--- config.mk ---
export PLATFORM = ihp-sg13g2
export DESIGN_NAME = alctclctgem_win_decoder
export DESIGN_NICKNAME = d
export VERILOG_FILES = /design/src/rtl/alctclctgem_pkg.sv /design/src/rtl/alctclctgem_win_fifo.sv /design/src/rtl/alctclctgem_win_decoder.sv
export SDC_FILE = /design/constraint.sdc
export NUM_CORES = 1
export LEC_CHECK = 0
export BUFFER_PORTS_ARGS = -buffer_cell sg13g2_buf_2
export CELL_PAD_IN_SITES_DETAIL_PLACEMENT = 1
export CELL_PAD_IN_SITES_GLOBAL_PLACEMENT = 2
export CORE_ASPECT_RATIO = 1.25
export CORE_MARGIN = 18
export CORE_UTILIZATION = 30
export CTS_BUF_LIST = sg13g2_buf_8
export DETAILED_ROUTE_END_ITERATION = 8
export GPL_TIMING_DRIVEN = 0
export MAX_ROUTING_LAYER = Metal4
export PLACE_DENSITY = 0.63
export SLEW_MARGIN = 20
export SYNTH_ARGS = -nofsm -noshare
export SYNTH_HDL_FRONTEND = slang
export SYNTH_SLANG_ARGS = --single-unit
export TNS_END_PERCENT = 5
--- constraint.sdc ---
create_clock -name clock -period 1.48 [get_ports clock]
set_input_delay 0.222 -clock clock [delete_from_list [all_inputs] [get_ports clock]]
set_output_delay 0.222 -clock clock [all_outputs]
set_load 0.01 [all_outputs]
--- src/rtl/alctclctgem_pkg.sv ---
`default_nettype none
// ============================================================================
//  Module   : alctclctgem_pkg
//  Purpose  : Shared widths and record layout for the CLCT-GEM winner decoder.
//             A record is packed as {win, angle, data} with data in the LSBs.
//  Revision : 1.0  initial release
// ============================================================================
package alctclctgem_pkg;

    localparam int NCAND   = 8;
    localparam int WIN_W   = 3;
    localparam int ANGLE_W = 10;
    localparam int DW_DEF  = 14;
    localparam int REC_W   = WIN_W + ANGLE_W + DW_DEF;

    // Field offsets for the default data width
    localparam int DATA_LSB  = 0;
    localparam int ANGLE_LSB = DW_DEF;
    localparam int WIN_LSB   = DW_DEF + ANGLE_W;

    // Layout helpers for a non-default data width
    function automatic int rec_width(input int dw);
        return WIN_W + ANGLE_W + dw;
    endfunction

    function automatic int angle_lsb(input int dw);
        return dw;
    endfunction

    function automatic int win_lsb(input int dw);
        return dw + ANGLE_W;
    endfunction

endpackage
`default_nettype wire

--- src/rtl/alctclctgem_win_fifo.sv ---
`default_nettype none
// ============================================================================
//  Module   : alctclctgem_win_fifo
//  Purpose  : Small synchronous FIFO for accepted match records. A push while
//             full is taken only when a pop happens in the same cycle; the
//             head reads as zero while empty.
//  Revision : 1.0  initial release
// ============================================================================
module alctclctgem_win_fifo
    import alctclctgem_pkg::*;
#(
    parameter int WIDTH = REC_W,
    parameter int DEPTH = 4
) (
    input  logic             clk,
    input  logic             rst,
    input  logic             push,
    input  logic [WIDTH-1:0] push_data,
    input  logic             pop,
    output logic [WIDTH-1:0] head,
    output logic             empty,
    output logic             full
);

    localparam int PTR_W = $clog2(DEPTH);
    localparam int CNT_W = PTR_W + 1;

    logic [WIDTH-1:0] r_mem [DEPTH];
    logic [PTR_W-1:0] r_wr_ptr;
    logic [PTR_W-1:0] r_rd_ptr;
    logic [CNT_W-1:0] r_count;

    logic w_pop_ok;
    logic w_push_ok;

    assign empty     = (r_count == '0);
    assign full      = (r_count == CNT_W'(DEPTH));
    assign w_pop_ok  = pop & ~empty;
    assign w_push_ok = push & (~full | w_pop_ok);
    assign head      = empty ? '0 : r_mem[r_rd_ptr];

    // Storage write; contents need no reset because the head is gated by empty
    always_ff @(posedge clk) begin
        if (w_push_ok) begin
            r_mem[r_wr_ptr] <= push_data;
        end
    end

    // Pointer and occupancy tracking; pointers wrap naturally at DEPTH
    always_ff @(posedge clk) begin
        if (rst) begin
            r_wr_ptr <= '0;
            r_rd_ptr <= '0;
            r_count  <= '0;
        end else begin
            if (w_push_ok) begin
                r_wr_ptr <= r_wr_ptr + PTR_W'(1);
            end
            if (w_pop_ok) begin
                r_rd_ptr <= r_rd_ptr + PTR_W'(1);
            end
            case ({w_push_ok, w_pop_ok})
                2'b10:   r_count <= r_count + CNT_W'(1);
                2'b01:   r_count <= r_count - CNT_W'(1);
                default: r_count <= r_count;
            endcase
        end
    end

endmodule
`default_nettype wire

--- src/rtl/alctclctgem_win_decoder.sv ---
`default_nettype none
// ============================================================================
//  Module   : alctclctgem_win_decoder
//  Purpose  : Consumer of the CLCT-GEM best-match encoder. Aligns the candidate
//             inputs to the encoder result, selects the winner's GEM data,
//             filters on bending angle, and queues accepted matches for a
//             valid/ready downstream. Counts rejected strobes and drops.
//  Revision : 1.0  initial release
// ============================================================================
module alctclctgem_win_decoder
    import alctclctgem_pkg::*;
#(
    parameter int DW         = DW_DEF,
    parameter int ENC_LAT    = 1,
    parameter int FIFO_DEPTH = 4,
    parameter int CNT_W      = 8
) (
    input  logic                  clock,
    input  logic                  global_reset,
    input  logic                  match_strobe,
    input  logic [NCAND-1:0]      cand_valid,
    input  logic [NCAND*DW-1:0]   cand_data,
    input  logic [WIN_W-1:0]      win_best,
    input  logic [ANGLE_W-1:0]    pri_best,
    input  logic [ANGLE_W-1:0]    angle_max,
    input  logic                  cnt_clear,
    output logic                  out_valid,
    input  logic                  out_ready,
    output logic [WIN_W-1:0]      out_win,
    output logic [ANGLE_W-1:0]    out_angle,
    output logic [DW-1:0]         out_data,
    output logic [NCAND-1:0]      out_onehot,
    output logic [CNT_W-1:0]      nomatch_cnt,
    output logic [CNT_W-1:0]      drop_cnt
);

    localparam int RW     = rec_width(DW);
    localparam int A_LSB  = angle_lsb(DW);
    localparam int W_LSB  = win_lsb(DW);

    // Delay line bringing the candidate set into step with win_best/pri_best
    logic                r_strobe_d [ENC_LAT];
    logic [NCAND-1:0]    r_valid_d  [ENC_LAT];
    logic [NCAND*DW-1:0] r_data_d   [ENC_LAT];

    logic                w_strobe_s;
    logic [NCAND-1:0]    w_valid_s;
    logic [NCAND*DW-1:0] w_data_s;
    logic                w_sel_valid;
    logic [DW-1:0]       w_sel_data;
    logic                w_accept;
    logic                w_reject;
    logic                w_pop;
    logic                w_drop;
    logic                w_full;
    logic                w_empty;
    logic [RW-1:0]       w_push_rec;
    logic [RW-1:0]       w_head;

    // Shift the strobe and candidate set ENC_LAT stages
    always_ff @(posedge clock) begin
        if (global_reset) begin
            for (int i = 0; i < ENC_LAT; i++) begin
                r_strobe_d[i] <= 1'b0;
                r_valid_d[i]  <= '0;
                r_data_d[i]   <= '0;
            end
        end else begin
            r_strobe_d[0] <= match_strobe;
            r_valid_d[0]  <= cand_valid;
            r_data_d[0]   <= cand_data;
            for (int i = 1; i < ENC_LAT; i++) begin
                r_strobe_d[i] <= r_strobe_d[i-1];
                r_valid_d[i]  <= r_valid_d[i-1];
                r_data_d[i]   <= r_data_d[i-1];
            end
        end
    end

    assign w_strobe_s  = r_strobe_d[ENC_LAT-1];
    assign w_valid_s   = r_valid_d[ENC_LAT-1];
    assign w_data_s    = r_data_d[ENC_LAT-1];

    // Winner selection trusts win_best as given; tie-breaking is the encoder's job
    assign w_sel_valid = w_valid_s[win_best];
    assign w_sel_data  = w_data_s[win_best*DW +: DW];
    assign w_accept    = w_strobe_s & w_sel_valid & (pri_best <= angle_max);
    assign w_reject    = w_strobe_s & ~w_accept;
    assign w_push_rec  = {win_best, pri_best, w_sel_data};

    assign w_pop       = out_valid & out_ready;
    assign w_drop      = w_accept & w_full & ~w_pop;

    alctclctgem_win_fifo #(
        .WIDTH (RW),
        .DEPTH (FIFO_DEPTH)
    ) u_fifo (
        .clk       (clock),
        .rst       (global_reset),
        .push      (w_accept),
        .push_data (w_push_rec),
        .pop       (w_pop),
        .head      (w_head),
        .empty     (w_empty),
        .full      (w_full)
    );

    // The FIFO zeroes its head while empty, so the fields need no extra gating
    assign out_valid  = ~w_empty;
    assign out_win    = w_head[W_LSB +: WIN_W];
    assign out_angle  = w_head[A_LSB +: ANGLE_W];
    assign out_data   = w_head[0 +: DW];
    assign out_onehot = out_valid ? (NCAND'(1) << out_win) : '0;

    // Rejected-strobe counter: saturating, clear has priority over increment
    always_ff @(posedge clock) begin
        if (global_reset || cnt_clear) begin
            nomatch_cnt <= '0;
        end else if (w_reject && (nomatch_cnt != '1)) begin
            nomatch_cnt <= nomatch_cnt + CNT_W'(1);
        end
    end

    // Full-FIFO drop counter: saturating, clear has priority over increment
    always_ff @(posedge clock) begin
        if (global_reset || cnt_clear) begin
            drop_cnt <= '0;
        end else if (w_drop && (drop_cnt != '1)) begin
            drop_cnt <= drop_cnt + CNT_W'(1);
        end
    end

endmodule
`default_nettype wire

--- ihp-sg13g2_excerpts/config.mk ---
# From ihp-sg13g2/config.mk (excerpt)
# A value set with ?= is a default, which the design's own settings replace.
export DONT_USE_CELLS += \
sg13g2_lgcp_1 \
sg13g2_sighold \
sg13g2_slgcp_1 \
sg13g2_dfrbp_2
export IO_PLACER_V ?= Metal2
export IO_PLACER_H ?= Metal3
export MIN_ROUTING_LAYER    ?= Metal2
export MAX_ROUTING_LAYER    ?= Metal5
--- ihp-sg13g2_excerpts/tech.lef ---
# From ihp-sg13g2/lef/sg13g2_tech.lef (excerpt)
LAYER Metal1
  TYPE ROUTING ;
  DIRECTION HORIZONTAL ;
  PITCH 0.42 ;
  WIDTH 0.16 ;
END Metal1
LAYER Metal2
  TYPE ROUTING ;
  DIRECTION VERTICAL ;
  PITCH 0.48 ;
  WIDTH 0.20 ;
END Metal2
LAYER Metal3
  TYPE ROUTING ;
  DIRECTION HORIZONTAL ;
  PITCH 0.42 ;
  WIDTH 0.20 ;
END Metal3
LAYER Metal4
  TYPE ROUTING ;
  DIRECTION VERTICAL ;
  PITCH 0.48 ;
  WIDTH 0.20 ;
END Metal4
LAYER Metal5
  TYPE ROUTING ;
  DIRECTION HORIZONTAL ;
  PITCH 0.42 ;
  WIDTH 0.20 ;
END Metal5
# From ihp-sg13g2/lef/sg13g2_stdcell.lef (excerpt)
SITE CoreSite
  CLASS CORE ;
  SIZE 0.48 BY 3.78 ;
END CoreSite
--- ihp-sg13g2_excerpts/setRC.tcl ---
# From ihp-sg13g2/setRC.tcl (excerpt)
# Resistance in kohm and capacitance in pF, per um of wire. Final timing uses extracted values instead.
set_layer_rc -layer Metal2 -resistance 2.53519E-03 -capacitance 1.69121E-04
set_layer_rc -layer Metal3 -resistance 1.54329E-03 -capacitance 1.82832E-04
set_layer_rc -layer Metal4 -resistance 6.31424E-04 -capacitance 1.66454E-04
set_layer_rc -layer Metal5 -resistance 6.84051E-04 -capacitance 8.57431E-05
set_wire_rc -signal -resistance 2.07259E-03 -capacitance 1.73072E-04
set_wire_rc -clock -resistance 2.48603E-03 -capacitance 1.44812E-04
--- ihp-sg13g2_excerpts/cells.lib ---
/* An excerpt, not the whole library; the values are those that the flow read. Cells: for some kinds
   of gate, the type with the most instances after synthesis of run 1. Some cells of the worst setup
   path after synthesis of run 1 are included. Some of that path's arcs have their delay table, in
   full. Further tables are examples, with their first few index points only. Other cells,
   attributes and tables are omitted. */
/* ihp-sg13g2/lib/sg13g2_stdcell_typ_1p20V_25C.lib */
library (sg13g2_stdcell_typ_1p20V_25C) {
  delay_model : table_lookup;
  capacitive_load_unit (1,pf);
  leakage_power_unit : "1pW";
  time_unit : "1ns";
  voltage_unit : "1V";
  input_threshold_pct_fall : 50;
  input_threshold_pct_rise : 50;
  nom_temperature : 25;
  nom_voltage : 1.2;
  output_threshold_pct_fall : 50;
  output_threshold_pct_rise : 50;
  slew_lower_threshold_pct_fall : 20;
  slew_lower_threshold_pct_rise : 20;
  slew_upper_threshold_pct_fall : 80;
  slew_upper_threshold_pct_rise : 80;
  operating_conditions (sg13g2_stdcell_typ_1p20V_25C) {
    process : 1;
    temperature : 25;
    voltage : 1.2;
  }
  lu_table_template (TIMING_DELAY_7x7ds1) {
    variable_1 : input_net_transition;
    variable_2 : total_output_net_capacitance;
  }
  power_lut_template (passive_POWER_7x1ds1) {
    variable_1 : input_transition_time;
  }
  cell (sg13g2_a21oi_2) {
    area : 14.5152;
    pin (Y) {
      direction : "output";
      function : "!((A1*A2)+B1)";
      timing () {
        related_pin : "A1";
        timing_sense : negative_unate;
        timing_type : combinational;
        cell_rise (TIMING_DELAY_7x7ds1) {
          index_1 ("0.0186, 0.0966, 0.174, 0.3294, 0.6408, 1.263, 2.5074");
          index_2 ("0.001, 0.0468, 0.078, 0.1296, 0.216, 0.36, 0.6");
          values ( \
            "0.0426892, 0.17852, 0.269002, 0.418546, 0.668609, 1.08553, 1.78121", \
            "0.0672979, 0.210893, 0.301835, 0.45173, 0.702437, 1.11971, 1.81559", \
            "0.0802396, 0.238021, 0.330107, 0.480263, 0.7311, 1.14825, 1.84389", \
            "0.0951889, 0.285704, 0.384, 0.537452, 0.789222, 1.20678, 1.90207", \
            "0.110399, 0.361723, 0.476112, 0.64425, 0.905577, 1.32634, 2.02224", \
            "0.124845, 0.46811, 0.612654, 0.813549, 1.10723, 1.55231, 2.25791", \
            "0.1438, 0.608124, 0.804323, 1.06648, 1.4228, 1.93615, 2.69882" \
          );
        }
      }
    }
    pin (A1) {
      direction : "input";
      capacitance : 0.00581304;
    }
    pin (A2) {
      direction : "input";
      capacitance : 0.00608028;
    }
    pin (B1) {
      direction : "input";
      capacitance : 0.00564011;
    }
  }
  cell (sg13g2_buf_1) {
    area : 7.2576;
    cell_leakage_power : 110.317;
    pin (X) {
      direction : "output";
      function : "A";
    }
    pin (A) {
      direction : "input";
      capacitance : 0.00226339;
    }
  }
  cell (sg13g2_dfrbpq_1) {
    area : 48.9888;
    cell_leakage_power : 510.516;
    pin (Q) {
      direction : "output";
      function : "IQ";
    }
    pin (CLK) {
      direction : "input";
      capacitance : 0.00276968;
      internal_power () {
        rise_power (passive_POWER_7x1ds1) {
          index_1 ("0.0186, 0.0966, 0.174");
          values ( \
            "0.0110468, 0.0106605, 0.0106869" \
          );
        }
      }
    }
    pin (D) {
      direction : "input";
      capacitance : 0.00141962;
    }
    pin (RESET_B) {
      direction : "input";
      capacitance : 0.00508666;
    }
    ff (IQ,IQN) {
      clear : "RESET_B'";
      clocked_on : "CLK";
      next_state : "D";
    }
  }
  cell (sg13g2_mux2_1) {
    area : 18.144;
    cell_leakage_power : 246.339;
    pin (X) {
      direction : "output";
      function : "(!S*A0)+(S*A1)";
    }
    pin (A0) {
      direction : "input";
      capacitance : 0.00278055;
    }
    pin (A1) {
      direction : "input";
      capacitance : 0.00288461;
    }
    pin (S) {
      direction : "input";
      capacitance : 0.00505031;
    }
  }
  cell (sg13g2_nand2_1) {
    area : 7.2576;
    cell_leakage_power : 81.2456;
    pin (Y) {
      direction : "output";
      function : "!(A*B)";
    }
    pin (A) {
      direction : "input";
      capacitance : 0.00288593;
    }
    pin (B) {
      direction : "input";
      capacitance : 0.00297812;
    }
  }
  cell (sg13g2_nor2b_1) {
    area : 9.072;
    cell_leakage_power : 130.258;
    pin (Y) {
      direction : "output";
      function : "!(A+!B_N)";
    }
    pin (A) {
      direction : "input";
      capacitance : 0.00292348;
    }
    pin (B_N) {
      direction : "input";
      capacitance : 0.00226593;
    }
  }
  cell (sg13g2_nor3_2) {
    area : 16.3296;
    pin (Y) {
      direction : "output";
      function : "!(A+B+C)";
      timing () {
        related_pin : "A";
        timing_sense : negative_unate;
        timing_type : combinational;
        cell_rise (TIMING_DELAY_7x7ds1) {
          index_1 ("0.0186, 0.0966, 0.174, 0.3294, 0.6408, 1.263, 2.5074");
          index_2 ("0.001, 0.0468, 0.078, 0.1296, 0.216, 0.36, 0.6");
          values ( \
            "0.0698204, 0.274513, 0.411829, 0.638429, 1.01783, 1.65016, 2.70379", \
            "0.0948904, 0.301871, 0.439684, 0.66699, 1.04692, 1.67923, 2.73304", \
            "0.109775, 0.323608, 0.461461, 0.688967, 1.06903, 1.70201, 2.75691", \
            "0.128533, 0.362803, 0.502901, 0.731004, 1.11134, 1.74478, 2.79978", \
            "0.149125, 0.428172, 0.57874, 0.814054, 1.19694, 1.83053, 2.88534", \
            "0.168562, 0.527175, 0.698296, 0.957682, 1.35908, 2.00138, 3.05584", \
            "0.199321, 0.666973, 0.881741, 1.18385, 1.63132, 2.31513, 3.39595" \
          );
        }
      }
    }
    pin (A) {
      direction : "input";
      capacitance : 0.00575969;
    }
    pin (B) {
      direction : "input";
      capacitance : 0.0057518;
    }
    pin (C) {
      direction : "input";
      capacitance : 0.00557185;
    }
  }
  cell (sg13g2_or3_1) {
    area : 12.7008;
    pin (X) {
      direction : "output";
      function : "(A+B+C)";
      timing () {
        related_pin : "C";
        timing_sense : positive_unate;
        timing_type : combinational;
        cell_fall (TIMING_DELAY_7x7ds1) {
          index_1 ("0.0186, 0.0966, 0.174, 0.3294, 0.6408, 1.263, 2.5074");
          index_2 ("0.001, 0.0234, 0.039, 0.0648, 0.108, 0.18, 0.3");
          values ( \
            "0.11264, 0.18736, 0.225768, 0.284654, 0.381402, 0.541525, 0.807811", \
            "0.141305, 0.216676, 0.254781, 0.314059, 0.410709, 0.570823, 0.837259", \
            "0.164365, 0.241043, 0.27962, 0.339115, 0.436031, 0.596188, 0.862563", \
            "0.199386, 0.278259, 0.316905, 0.37684, 0.474305, 0.634851, 0.901166", \
            "0.247848, 0.333104, 0.372336, 0.432446, 0.529649, 0.690653, 0.957826", \
            "0.310212, 0.407046, 0.448191, 0.509213, 0.606431, 0.766258, 1.0334", \
            "0.393843, 0.510343, 0.555991, 0.619816, 0.718433, 0.879112, 1.14576" \
          );
        }
      }
    }
    pin (A) {
      direction : "input";
      capacitance : 0.00259423;
    }
    pin (B) {
      direction : "input";
      capacitance : 0.00252763;
    }
    pin (C) {
      direction : "input";
      capacitance : 0.00240308;
    }
  }
}
======== Word-level counts from Yosys, hierarchy flattened ========
Memories as Yosys holds them, arrays and structs flattened. A register that Yosys moved wholly into a read port is not among the register bits.
Index checks and enable logic that the tools add are counted.
storage, ports and cells
  register bits ........................... 23
  RAM bits ................................ 229
  output and inout bits ................... 52
  memories kept ........................... 4
memories
  name          depth  width  read ports  clocked after Yosys merged registers in  write ports  RTL line                       text
  r_data_d      1      112    1           0                                        1            alctclctgem_win_decoder.sv:44  logic [NCAND*DW-1:0] r_data_d [ENC_LAT];
  u_fifo.r_mem  4      27     1           1                                        1            alctclctgem_win_fifo.sv:28     logic [WIDTH-1:0] r_mem [DEPTH];
  r_valid_d     1      8      1           0                                        1            alctclctgem_win_decoder.sv:43  logic [NCAND-1:0] r_valid_d [ENC_LAT];
  r_strobe_d    1      1      1           0                                        1            alctclctgem_win_decoder.sv:42  logic r_strobe_d [ENC_LAT];
operators by class
  add/sub/neg operators ................... 6
  $mul .................................... 1
  magnitude comparators ................... 2
  eq/ne operators ......................... 5
  shift operators ......................... 2
  multiplexer cells ....................... 18
  bitwise gates (word level) .............. 13
  reductions and logical operators ........ 8
operators with widths
  operator                                                               number
  112-bit two-way mux                                                    1
  112-bit OR reduction                                                   1
  112-bit by 8-bit variable part select with 14-bit output               1
  27-bit two-way mux                                                     1
  8-bit by 1-bit adder with 8-bit output (second input constant)         2
  8-bit two-way mux                                                      2
  8-bit inequality test (second input constant)                          2
  10-bit less-or-equal comparator                                        1
  1-bit two-way mux                                                      10
  1-bit bitwise AND                                                      8
  8-bit OR reduction                                                     1
  1-bit by 3-bit << shifter with 8-bit output (first input constant)     1
  3-bit by 3-bit multiplier with 6-bit output (second input constant)    1
  3-bit one-hot mux with 2 select lines                                  1
  2-bit by 1-bit adder with 2-bit output (second input constant)         2
  3-bit by 4-bit < comparator with 1-bit output (second input constant)  1
  2-bit two-way mux                                                      2
  1-bit NOT                                                              4
  3-bit by 1-bit adder with 3-bit output (second input constant)         1
  1-bit binary-select mux with 3-bit select                              1
  3-bit == test (second input constant)                                  1
  3-bit zero test                                                        1
  3-bit by 1-bit subtractor with 3-bit output (second input constant)    1
  2-bit by 1-bit == test with 1-bit output (second input constant)       1
  6 further kinds                                                        7

======== Depth between registers and ports, before layout ========
Gate-level depths: netlist of run 1.
  word-level depth ........................ 8
  depth in mapped cells ................... 12
  gate-level depth less buffers ........... 8

======== Cells and area by module ========
A second synthesis of run 1 with hierarchy kept.
unflattened totals
  cells, all modules ...................... 827
  area, all modules ....................... 20985.4 µm²
by module, submodules not included
  module                   instances  cells an instance  area an instance (µm²)  seq. area each (µm²)
  alctclctgem_win_decoder  1          476                10913.6                 6711.5
  alctclctgem_win_fifo     1          351                10071.7                 5731.7

======== Worst setup path before layout of run 1 ========
OpenSTA, ideal clock, no wires.
  path kind ............................... input to register
  start ................................... input port pri_best[4]
  end ..................................... memory u_fifo.r_mem[1][0] (netlist bit)
  setup time .............................. 0.118 ns
  arrival ................................. 1.390 ns
  setup slack ............................. -0.027 ns
  stages .................................. 11
  buffers on the path ..................... 3
  cell sequence ........................... buf_8 -> xor2_1 -> nor3_2 -> and4_1 -> a21oi_2 -> a21oi_2 -> nand2_2 -> or3_1 -> buf_8 -> buf_16 -> mux2_1
between the ends
  word-level cells in the longest chain between the ends .. 5
RTL lines
  item                                     RTL line                       text
  start, declared                          alctclctgem_win_decoder.sv:24  input logic [ANGLE_W-1:0] pri_best,
  10-bit less-or-equal comparator          alctclctgem_win_decoder.sv:87  assign w_accept = w_strobe_s & w_sel_valid & (pri_best <= angle_max);
  1-bit bitwise AND                        alctclctgem_win_decoder.sv:87
  1-bit bitwise AND                        alctclctgem_win_fifo.sv:39     assign w_push_ok = push & (~full | w_pop_ok);
  1-bit two-way mux                        alctclctgem_win_fifo.sv:44     if (w_push_ok) begin
  1-bit two-way mux (not written as such)  alctclctgem_win_fifo.sv:45     r_mem[r_wr_ptr] <= push_data;
  end, declared                            alctclctgem_win_fifo.sv:28
Every way passes these cells.

======== Final worst setup path of run 1 ========
  start ................................... memory r_valid_d[0][6]
  end ..................................... memory u_fifo.r_mem[2][23] (netlist bit)
between the ends
  word-level cells in the longest chain between the ends .. 8
RTL lines
  item                                       RTL line                       text
  start, declared                            alctclctgem_win_decoder.sv:43
  memory 1 x 8 bit                           -
  1-bit binary-select mux with 3-bit select  alctclctgem_win_decoder.sv:85  assign w_sel_valid = w_valid_s[win_best];
  1-bit two-way mux (not written as such)    alctclctgem_win_decoder.sv:85
  1-bit bitwise AND (2 in series)            alctclctgem_win_decoder.sv:87
  1-bit bitwise AND                          alctclctgem_win_fifo.sv:39
  1-bit two-way mux                          alctclctgem_win_fifo.sv:44
  1-bit two-way mux (not written as such)    alctclctgem_win_fifo.sv:45
Every way passes these cells. The select of a mux whose other input is x is not followed.

======== Use of the excerpt's cells after synthesis of run 1 ========
instances and area
  cell type         number  total area (µm²)
  dfrbpq_1          254     12443.2
  nor2b_1           152     1378.9
  mux2_1            115     2086.6
  buf_1             38      275.8
  nand2_1           22      159.7
  a21oi_2           2       29.0
  or3_1             2       25.4
  nor3_2            1       16.3
  other types (26)  237     4136.8
  all cells         823     20551.7

======== Slew, load and delay along the worst setup path after synthesis of run 1 ========
OpenSTA, ideal clock, no wires.
launch
  path kind ............................... input to register
  arrival at the input port ............... 0.2220 ns
arcs
  cell type  timing arc  transitions   input slew (ns)  output load (pF)  cell delay (ns)
  buf_8      A -> X      fall -> fall  0.0000           0.0189            0.0605
  xor2_1     B -> X      fall -> fall  0.0221           0.0058            0.0955
  nor3_2     A -> Y      fall -> rise  0.0549           0.0055            0.1016
  and4_1     C -> X      rise -> rise  0.0753           0.0089            0.1856
  a21oi_2    A2 -> Y     rise -> fall  0.0618           0.0086            0.0732
  a21oi_2    A1 -> Y     fall -> rise  0.0487           0.0178            0.1030
  nand2_2    B -> Y      rise -> fall  0.1018           0.0128            0.0877
  or3_1      C -> X      fall -> fall  0.0600           0.0084            0.1527
  buf_8      A -> X      fall -> fall  0.0507           0.0736            0.1041
  buf_16     A -> X      fall -> fall  0.0435           0.0500            0.0837
  mux2_1     S -> X      fall -> rise  0.0261           0.0014            0.1200
at the end point
  arrival ................................. 1.3897 ns
  data required time ...................... 1.3622 ns
  setup slack ............................. -0.0275 ns

==> results.md, run 1 <==
* Critical path's slowest cell: dfrbpq_1
* Sink Count at roughly 250
* Slew Viols, Final at 0
* Core ar. at around 68,000 um2
* Reg2reg start: r_valid_d[0][6]
* CP bufs+invs at 5
* CTS HTree Levels at 3
* DRC at 0
* Gr ovfl total at 0
* Dominant cell type by area after synthesis: dfrbpq_1
* Final core utilization at around two fifths
* Least-Margin Pin Slew at 435 ps
* Xor and xnor area share after synthesis at approximately 1.2%
* Distinct cells, synth at 34
* Clock latency on the worst-skew pair at 280 ps
* #FFs+latches synth at between 200 and 300
* Slowest stage delay, CP at around 170 ps
* Final hold vios at 0
* Worst min-delay path endpoint: r_strobe_d[0]
* Ys Warns at 1
* Post-synth top area share at approximately 60%
* Slew HR at between 80 and 90%
* Routed vias at between 7,000 and 8,000
* Wire per inst at ~33 um
* Synth Flop Type: dfrbpq_1
* Kind of start point of the critical path: register
* Top post-synthesis cells by area: dfrbpq_1 (61%), mux4_1 (11%), mux2_1 (10%), nor2b_1 (6.7%), buf_1 (1.3%)
* Register-to-register setup slack at -140 ps
* Design Area, Final at roughly 27,000 um2
* Status: finished with violations
* Fin crit share at 110%
* Peak Freq at slightly above 600 MHz
* Post-Syn Area per Cell at between 20 and 25 um2
* # rows at between 70 and 80
* Clk slew on worst S/H paths at approximately 30 ps
* Routability cong. at between 0.6 and 0.7
* WHS Path Cells at 2
* Static leakage at ~2.6 uW
* Top cell by count, worst path: buf_16
* Cells after DPL at roughly 1,300
* Combinational family with the most area after synthesis: multiplexers
* Worst min path class: primary input to register
* Clock skew at slightly below 8 ps
* Max-fanout violation count at 0
* Pre-CTS setup slack at -1320 ps
* Worst EP arrival at around 1800 ps
* Seq/Total Area, Yosys at approximately three fifths
* Final Setup Violations at 107
* Antenna Cells at 0
* Clk root buf: buf_8
* Fin crit period at between 1500 and 2000 ps
* Hold path start: match_strobe
* Fraction of synthesized area in multiplexers at approximately 21%
* Critical Path Sink Type: register
* Initial Util at 30.2%
* Die Area at 88,800 um2
* GRT Total Usage at around a tenth
* Global-route wire length before repair at between 60,000 and 70,000 um
* RR Endpoint: u_fifo.r_mem[2][23]
* Simple-gate area share of the yosys netlist at around an eighth
* Drt pass-1 iters at 4
* Initial antenna violation count at 0
* WL Metal3 at a little over 20,000 um
* TritonCTS Buffers at 41
* R2R depth at 12
* Share of layout cells above drive strength 1 at ~24%
* Vias in the first global route at around 8,300
* Largest net degree at the start of global routing at 9
* Maximum capacitance violations at 0
* Net count, final at ~1,500
* Vias/cell at roughly 5.2
* Post-Layout Cell Count at 1,383
* Crit path max fanout at 8
* Number of port buffers at a little under 200
* Hold_buf cts at 0
* Number of routed nets with antenna violations at 0
* Cell Pwr Density at ~570 nW/um2
* CP Class: register to register
* Worst endpoint required time at around 1600 ps
* Detail Placement HPWL at about 36,000 um
* Setup slack after layout at -141 ps
* Synthesis-to-finish area growth at 30.8%
* Area after DPL at roughly 25,000 um2
* Die Height at roughly 330 um
* Die width at 270 um
* Crit-path leading delay family: buffers and inverters
* Failing checks: setup timing
* Unrepaired setup endpoints after global routing: true
* Metal4 wire length at about 86 um
* Syn Std Cell Area at about 21,000 um2
* CP cell instances: mux4_1 > mux2_1 > nand2_2 > a21o_1 > a21oi_2 > buf_8 > buf_16 > nand4_1 > buf_4 > buf_16 > buf_16 > mux2_1
* I/O pin count at 200
* Well tap count at 0
* Initial DRC count at around 220
* CTS tree: done
* Syn Inst Count at ~820
* Compound-cell area share of the yosys netlist at under 10%
* Wire length on Metal2 at between 20,000 and 25,000 um
* Max IR drop VDD at between 10 and 15 mV
* Longest Clk Path Bufs at 3
* WL final at between 40,000 and 50,000 um
layer usage:
metal / vias to the layer above / track usage [%] / part of all wire, %
Metal5: - / - / 0
Metal4: 0 / 0 / 0.19
Metal3: 20 / 11.0 / 45
Metal2: 3112 / 16.5 / 55
Metal1: 3997 / - / -
state kept, by name, indices dropped and copies added (netlist names), named ones only:
signal and cells:
r_data_d 112, u_fifo.r_mem 108, drop_cnt 8, nomatch_cnt 8, r_valid_d 8, u_fifo.r_count 3, u_fifo.r_rd_ptr 2, u_fifo.r_wr_ptr 2
r_strobe_d 1
per-stage QoR:
step | setup TNS, ps | hold WS (ps) | power [uW]
after floorplan | -295 | 262 | 11000
after global placement | -51620 | 277 | 11500
after detailed placement | -137990 | 278 | 11500
after CTS | -15040 | 45.7 | 15400
after global routing | -31930 | 33.4 | 15800
final | -9740 | 86.4 | 15300
synth_stat cells (all sizes together) (9+ instances only):
master and instances:
a21oi 12, buf 60, dfrbpq 254, inv 20, mux2 115, mux4 57, nand2 23, nand2b 13
nand3 9, nor2 32, nor2b 152, nor3 14, o21ai 15, xnor2 12
cells by family after synthesis:
logic type / count (synthesis)
compound gates: 32
xor+xnor: 17
buf+inv: 80
flops: 254
mux: 172
other cells: 1
simple gates: 267
cell type report:
cell class                 count  area, um2
buffer                        58        943
sequential                   254      12400
inverter                      20        111
clock inverter                 2       10.9
timing repair buffer         266       3190
fill                        4500      41200
clock buffer                  41        967
tie                          254       1840
multi-input combinational    488       7360
power breakdown:
part | total [uW] | internal, uW | switching, uW
logic | 1500 | 940 | 565
clock network | 3800 | 2050 | 1740
registers | 9980 | 9860 | 124
total | 15300 | 12800 | 2430
worst max-delay path by stage:
stage | cells past startpoint | from | slack [ps] | end
2_1_floorplan | 11 | win_best[2] | -20 | u_fifo.r_mem[1][0]
3_3_place_gp | 5 | register | -480 | out_data[4]
3_5_place_dp | 15 | win_best[1] | -1320 | u_fifo.r_mem[1][13]
4_1_cts | 12 | r_valid_d[0][6] | -180 | u_fifo.r_mem[0][24]
5_1_grt | 12 | r_valid_d[0][6] | -290 | u_fifo.r_mem[2][6]
6_report | 12 | r_valid_d[0][6] | -140 | u_fifo.r_mem[2][23]
cells in the final DEF (no fill, tap or decap), types with 3 or more instances in the layout:
master	synthesis	routed
buf_1	38	59
nor3_2	1	7
a21oi_2	2	4
o21ai_1	15	15
nor2_1	32	30
mux4_1	57	57
tiehi	1	254
xnor2_1	12	12
inv_1	20	21
nor2b_2	0	3
or2_1	3	3
a21oi_1	10	8
nand4_1	3	3
nor2b_1	152	149
nand2_1	22	20
nor4_2	0	5
mux2_1	115	115
and4_1	3	3
nand2b_1	13	13
xor2_1	5	5
dfrbpq_1	254	253
buf_2	4	203
buf_8	8	66
buf_16	4	24
buf_4	6	13
nand3_1	9	9
nand2_2	1	3
nor3_1	13	7
timing repair:
item,4_1_cts,5_1_grt
resized for setup,133,19
pin swaps,8,3
setup endpoints to repair,165,160
cloned,0,0
setup buffers,23,3
Power figures use the tool's default switching activity.
==> run 2: changes to the inputs <==
- CORE_ASPECT_RATIO: 1.25 -> unset
==> run 2 against run 1 <==
Effect of this change: the flow still finishes with violations (setup timing); utilization is essentially flat; cell count shrank 0.36%; critical path depth is the same; sequential cell count is the same; combinational power is essentially flat; first-iteration DRC count grew 18%; critical endpoint is now u_fifo.r_mem[1][16]; sequential share of layout area is essentially flat; via count grew 0.27%; non-clock buffer count shrank 5; critical path type unchanged; final area is essentially flat.
==> results.md, run 2 (synthesized netlist as in run 1, its figures left out) <==
* Hold_buf cts at 0 (unchanged)
* Die Area at 88,600 um2 (-0.13%)
* GRT Total Usage at 9.37% (+0.052 points)
* Worst EP arrival at 1790 ps (about the same)
* Initial Util at 30.2% (about the same)
* Top Registers: r_data_d x112, u_fifo.r_mem x108
* CP bufs+invs at 4 (-1)
* CTS HTree Levels at 3 (unchanged)
* Crit-path leading delay family: multiplexers
* Largest net degree at the start of global routing at 9 (unchanged)
* # rows at 69 (-10%)
* Die Height at 298 um (-9.4%)
* Least-Margin Pin Slew at 454 ps (+18.8 ps)
* Failing checks: setup timing
* CP cell instances: mux4_1 > mux2_1 > nand2_2 > a21o_1 > a21oi_2 > nand2_2 > or3_1 > buf_8 > buf_16 > buf_16 > buf_16 > mux2_1
* Setup slack after layout at -148 ps (-7.75 ps)
* Worst min-delay path endpoint: r_valid_d[0][4]
* Global-route wire length before repair at 66,600 um (+1.1%)
* Final hold vios at 0 (unchanged)
* Hold path start: cand_valid[4]
* Cell Pwr Density at 571 nW/um2 (+0.36%)
* Fin crit share at 110% (+0.52 points)
* Int Pwr at 12,900 uW (about the same)
* Vias in the first global route at 8,448 (+1.9%)
* Detail Placement HPWL at 35,800 um (+0.62%)
* Largest register FFs at 112 (unchanged)
* Cells after DPL at 1,316 (unchanged)
* Critical path's slowest cell: dfrbpq_1
* Initial DRC count at 264 (+18%)
* Max IR drop VDD at 8.85 mV (-26%)
* Vias/cell at 5.19 (+0.63%)
* Post-Layout Cell Count at 1,378 (-0.36%)
* Kind of start point of the critical path: register
* Register-to-register setup slack at -150 ps (about the same)
* Initial antenna violation count at 0 (unchanged)
* Worst min path class: primary input to register
* WHS Path Cells at 2 (unchanged)
* Commonest non-fill, non-tap cell in the layout: tiehi
* Clk slew on worst S/H paths at 30 ps (about the same)
* Peak Freq at 614 MHz (-0.48%)
* Comb pwr share at 9.9% (about the same)
* Top cell by count, worst path: buf_16
* Worst endpoint required time at 1640 ps (about the same)
* Net count, final at 1,526 (-0.33%)
* Critical Path Sink Type: register
* Fill cells at 4,472 (-0.62%)
* Clock skew at 10.2 ps (+2.25 ps)
* Drt pass-1 iters at 4 (unchanged)
* Number of routed nets with antenna violations at 0 (unchanged)
* Max-fanout violation count at 0 (unchanged)
* Routed vias at 7,148 (+0.27%)
* I/O pin count at 200 (unchanged)
* Slowest stage delay, CP at 170 ps (about the same)
* Status: finished with violations
* Top reg by flops: r_data_d
* R2R depth at 12 (unchanged)
* Routability cong. at 0.651 (-0.81%)
* Slew HR at 81.9% (-0.75 points)
* Clk root buf: buf_8
* Clock Power Share at 25.1% (+0.3 points)
* Sink Count at 254 (unchanged)
* Static leakage at 2.65 uW (+0.57%)
* Wire length on Metal2 at 24,700 um (about the same)
* Fin crit period at 1630 ps (+7.75 ps)
* Slew Viols, Final at 0 (unchanged)
* Sw Ratio at 16.2% (+0.24 points)
* Number of port buffers at 193 (unchanged)
* Metal4 wire length at 216 um (+150%)
* TritonCTS Buffers at 41 (unchanged)
* Antenna Cells at 0 (unchanged)
* Reg2reg start: r_valid_d[0][7]
* WL Metal3 at 20,800 um (+1.5%)
* Final Setup Violations at 104 (-2.8%)
* Most frequent cells in the layout: tiehi (254), dfrbpq_1 (253), buf_2 (200), nor2b_1 (151), mux2_1 (115)
* DRC at 0 (unchanged)
* Unrepaired setup endpoints after global routing: true
* Setup TNS at -9100 ps (+648 ps)
* Clock latency on the worst-skew pair at 280 ps (about the same)
* CP Class: register to register
* Die width at 298 um (+10%)
* Synthesis-to-finish area growth at 30.7% (about the same)
* Wire per inst at 33.2 um (+1.3%)
* CTS tree: done
* RR Endpoint: u_fifo.r_mem[1][16]
* WL final at 45,800 um (+0.94%)
* Share of layout cells above drive strength 1 at 24.0% (-0.058 points)
* Core ar. at 68,100 um2 (about the same)
* Well tap count at 0 (unchanged)
* Longest Clk Path Bufs at 3 (unchanged)
* Gr ovfl total at 0 (unchanged)
* Reg power frac at 65.1% (-0.2 points)
* Crit path max fanout at 8 (unchanged)
* Sw Pwr at 2480 uW (+1.9%)
* Maximum capacitance violations at 0 (unchanged)
==> run 2: cell type report <==
cell class / count / area, um2 / area share (%)
flip-flops and latches: 254 / 12400 / 46.3
inverters: 20 / 111 / 0.412
clock buffers: 41 / 967 / 3.60
clock inverters: 2 / 10.9 / 0.0405
multi-input cells: 488 / 7340 / 27.3
repair buffers: 259 / 3140 / 11.7
plain buffers: 60 / 1010 / 3.77
tie cells: 254 / 1840 / 6.86
==> run 2: power by group through the flow <==
stage	Combinational, uW	Sequential [uW]	Clock [uW]
floorplan	1010	10000	0
global placement	1400	10100	0
detailed placement	1430	10100	0
CTS	1510	9980	3950
global route	1660	10000	4190
finish	1510	9980	3840
==> run 2: repair_timing <==
item                                    4_1_cts  5_1_grt
endpoints found under the setup margin      164      162
resized for setup                           125       30
pin swaps                                     6       11
setup buffers                                15        5
==> run 2: how the worst max path moves through the flow <==
stage	to	startpoint	depth (start not counted)	slack (ps)
after floorplan	u_fifo.r_mem[1][0]	win_best[2]	11	-20
after global placement	u_fifo.r_mem[2][22]	win_best[1]	12	-430
after detailed placement	u_fifo.r_mem[1][16]	win_best[1]	15	-1400
after CTS	u_fifo.r_mem[2][3]	r_valid_d[0][7]	12	-210
after global routing	u_fifo.r_mem[1][8]	r_valid_d[0][1]	12	-310
final	u_fifo.r_mem[1][16]	r_valid_d[0][7]	12	-150
==> run 2: metal layers <==
metal,global-route usage [%],part of all wire [%],vias to the layer above
Metal1,-,-,3981
Metal2,16.4,54,3150
Metal3,11.2,45,17
Metal4,0,0.47,0
Metal5,-,0,-
==> run 2: metrics by stage <==
stage / setup WS [ps] / hold WS (ps) / area [um2] / utilization, % / power, uW
floorplan: -15.8 / 262 / 22400 / - / 11000
global placement: -435 / 276 / 24200 / 35.5 / 11500
detailed placement: -1400 / 281 / 24500 / 36.0 / 11500
CTS: -209 / 48.5 / 26600 / 39.0 / 15400
global route: -307 / 39.9 / 26900 / 39.5 / 15900
finish: -148 / 89.6 / 26900 / 39.5 / 15300
==> run 3: changes to the inputs <==
- CELL_PAD_IN_SITES_GLOBAL_PLACEMENT: 2 -> 1
- PLACE_DENSITY: 0.63 -> 0.55
==> run 3 against run 2 <==
Effect of this change: the flow still finishes with violations (setup timing); worst setup slack got worse by 68 ps; via count fell by 0.73%; clock skew fell by 5.6 ps; register-to-register slack got worse by 70 ps; clock power barely moved; cell count rose by 0.44%; critical path type unchanged; utilization barely moved.
==> results.md, run 3 (synthesized netlist as in run 1, its figures left out) <==
* Status: finished with violations
* Failing checks: setup timing
* Hold_buf cts at 0 (unchanged)
* Critical Path Sink Type: register
* Crit path max fanout at 8 (unchanged)
* CP bufs+invs at 5 (+1)
* Static leakage at 2.65 uW (-0.28%)
* CP cell instances: mux4_1 > mux2_1 > nand2_2 > a21o_1 > a21oi_2 > nand2_2 > buf_1 > or3_1 > buf_8 > buf_16 > buf_16 > buf_16 > mux2_1
* GRT Total Usage at 9.47% (+0.11 points)
* Worst EP arrival at 1850 ps (+60 ps)
* Top reg by flops: r_data_d
* Routed vias at 7,096 (-0.73%)
* Setup slack after layout at -216 ps (-68.0 ps)
* Worst hold slack at 91.9 ps (+2.37 ps)
* Core ar. at 68,100 um2 (unchanged)
* Cell Pwr Density at 570 nW/um2 (about the same)
* Gr ovfl total at 0 (unchanged)
* Synthesis-to-finish area growth at 30.8% (about the same)
* TritonCTS Buffers at 41 (unchanged)
* Vias/cell at 5.13 (-1.2%)
* Initial antenna violation count at 0 (unchanged)
* Net count, final at 1,533 (+0.46%)
* Largest net degree at the start of global routing at 9 (unchanged)
* Final hold vios at 0 (unchanged)
* Max-fanout violation count at 0 (unchanged)
* Slowest stage delay, CP at 180 ps (about the same)
* # rows at 69 (unchanged)
* Sink Count at 254 (unchanged)
* Maximum capacitance violations at 0 (unchanged)
* Most frequent cells in the layout: dfrbpq_1 (254), tiehi (254), buf_2 (205), nor2b_1 (142), mux2_1 (115)
* Well tap count at 0 (unchanged)
* Die Height at 298 um (unchanged)
* Worst endpoint required time at 1640 ps (about the same)
* Antenna Cells at 0 (unchanged)
* Kind of start point of the critical path: register
* Wire per inst at 33.2 um (-0.21%)
* CP Class: register to register
* Die Area at 88,600 um2 (unchanged)
* Peak Freq at 590 MHz (-4.0%)
* Worst min path class: primary input to register
* Vias in the first global route at 8,564 (+1.4%)
* Least-Margin Pin Slew at 460 ps (+5.24 ps)
* Register-to-register setup slack at -220 ps (-70 ps)
* Detail Placement HPWL at 36,100 um (+0.85%)
* Die width at 298 um (unchanged)
* Final Setup Violations at 124 (+19%)
* PnR Total Power at 15,300 uW (about the same)
* Longest Clk Path Bufs at 3 (unchanged)
* CTS HTree Levels at 3 (unchanged)
* Top cell by count, worst path: buf_16
* Routability cong. at 0.664 (+2.0%)
* Top Registers: r_data_d x112, u_fifo.r_mem x108
* Clock skew at 4.58 ps (-5.62 ps)
* Critical path's slowest cell: dfrbpq_1
* Unrepaired setup endpoints after global routing: true
* Fin crit share at 115% (+4.6 points)
* Share of layout cells above drive strength 1 at 24.2% (+0.18 points)
* Initial DRC count at 245 (-7.2%)
* Number of routed nets with antenna violations at 0 (unchanged)
* Clk root buf: buf_8
* CTS tree: done
* I/O pin count at 200 (unchanged)
* Global-route wire length before repair at 67,800 um (+1.7%)
* DRC at 0 (unchanged)
* Max IR drop VDD at 5.51 mV (-38%)
* Fin crit period at 1700 ps (+68.0 ps)
* Drt pass-1 iters at 4 (unchanged)
* WL final at 45,900 um (+0.22%)
* Number of port buffers at 193 (unchanged)
* Crit-path leading delay family: multiplexers
* Initial Util at 30.2% (unchanged)
* Clk slew on worst S/H paths at 30 ps (about the same)
* Clock latency on the worst-skew pair at 280 ps (about the same)
* Slew Viols, Final at 0 (unchanged)
* Slew HR at 81.7% (-0.21 points)
* Largest register FFs at 112 (unchanged)
## run 3: cell type report
type / instances / area, um2
fillers: 4481 / 41200
flip-flops and latches: 254 / 12400
multi-input cells: 488 / 7370
repair buffers: 266 / 3160
tie cells: 254 / 1840
plain buffers: 60 / 987
clock buffers: 41 / 967
inverters: 20 / 112
clock inverters: 1 / 7.26
## run 3: where the power goes
| part | internal (uW) | switching, uW |
|---|---|---|
| combinational | 972 | 562 |
| sequential | 9860 | 128 |
| clock | 2050 | 1760 |
## run 3: what timing repair did
action,CTS,global route
pin swaps,8,8
setup buffers,22,12
endpoints found under the setup margin,164,161
resized for setup,120,38
## run 3: per-stage QoR
step | instance area [um2] | cells | utilization (%) | worst slack, ps | TNS, ps
final | 26900 | 1384 | 39.5 | -216 | -17500
after global routing | 26900 | 1384 | 39.5 | -360 | -37060
after CTS | 26500 | 1379 | 39.0 | -249 | -20110
after detailed placement | 24500 | 1316 | 36.0 | -1420 | -147020
after global placement | 24200 | 1269 | 35.5 | -427 | -53830
after floorplan | 22400 | 1076 | - | -15.8 | -295
## run 3: path summary, 6_finish.rpt
check / cells past startpoint / startpoint / end
worst min-delay path: 2 / cand_data[8] / r_data_d[0][8]
worst max register to register: 13 / r_valid_d[0][3] / u_fifo.r_mem[0][13]
worst min register to register: 2 / u_fifo.r_mem[2][21] / u_fifo.r_mem[2][21]
worst max-delay path: 13 / r_valid_d[0][3] / u_fifo.r_mem[0][13]
## run 3: metal layers
metal	global-route usage (%)	up-vias	wire, um
Metal3	11.4	14	21000
Metal4	0	0	55
Metal2	16.4	3105	24900
Metal5	-	-	0
Metal1	-	3977	-
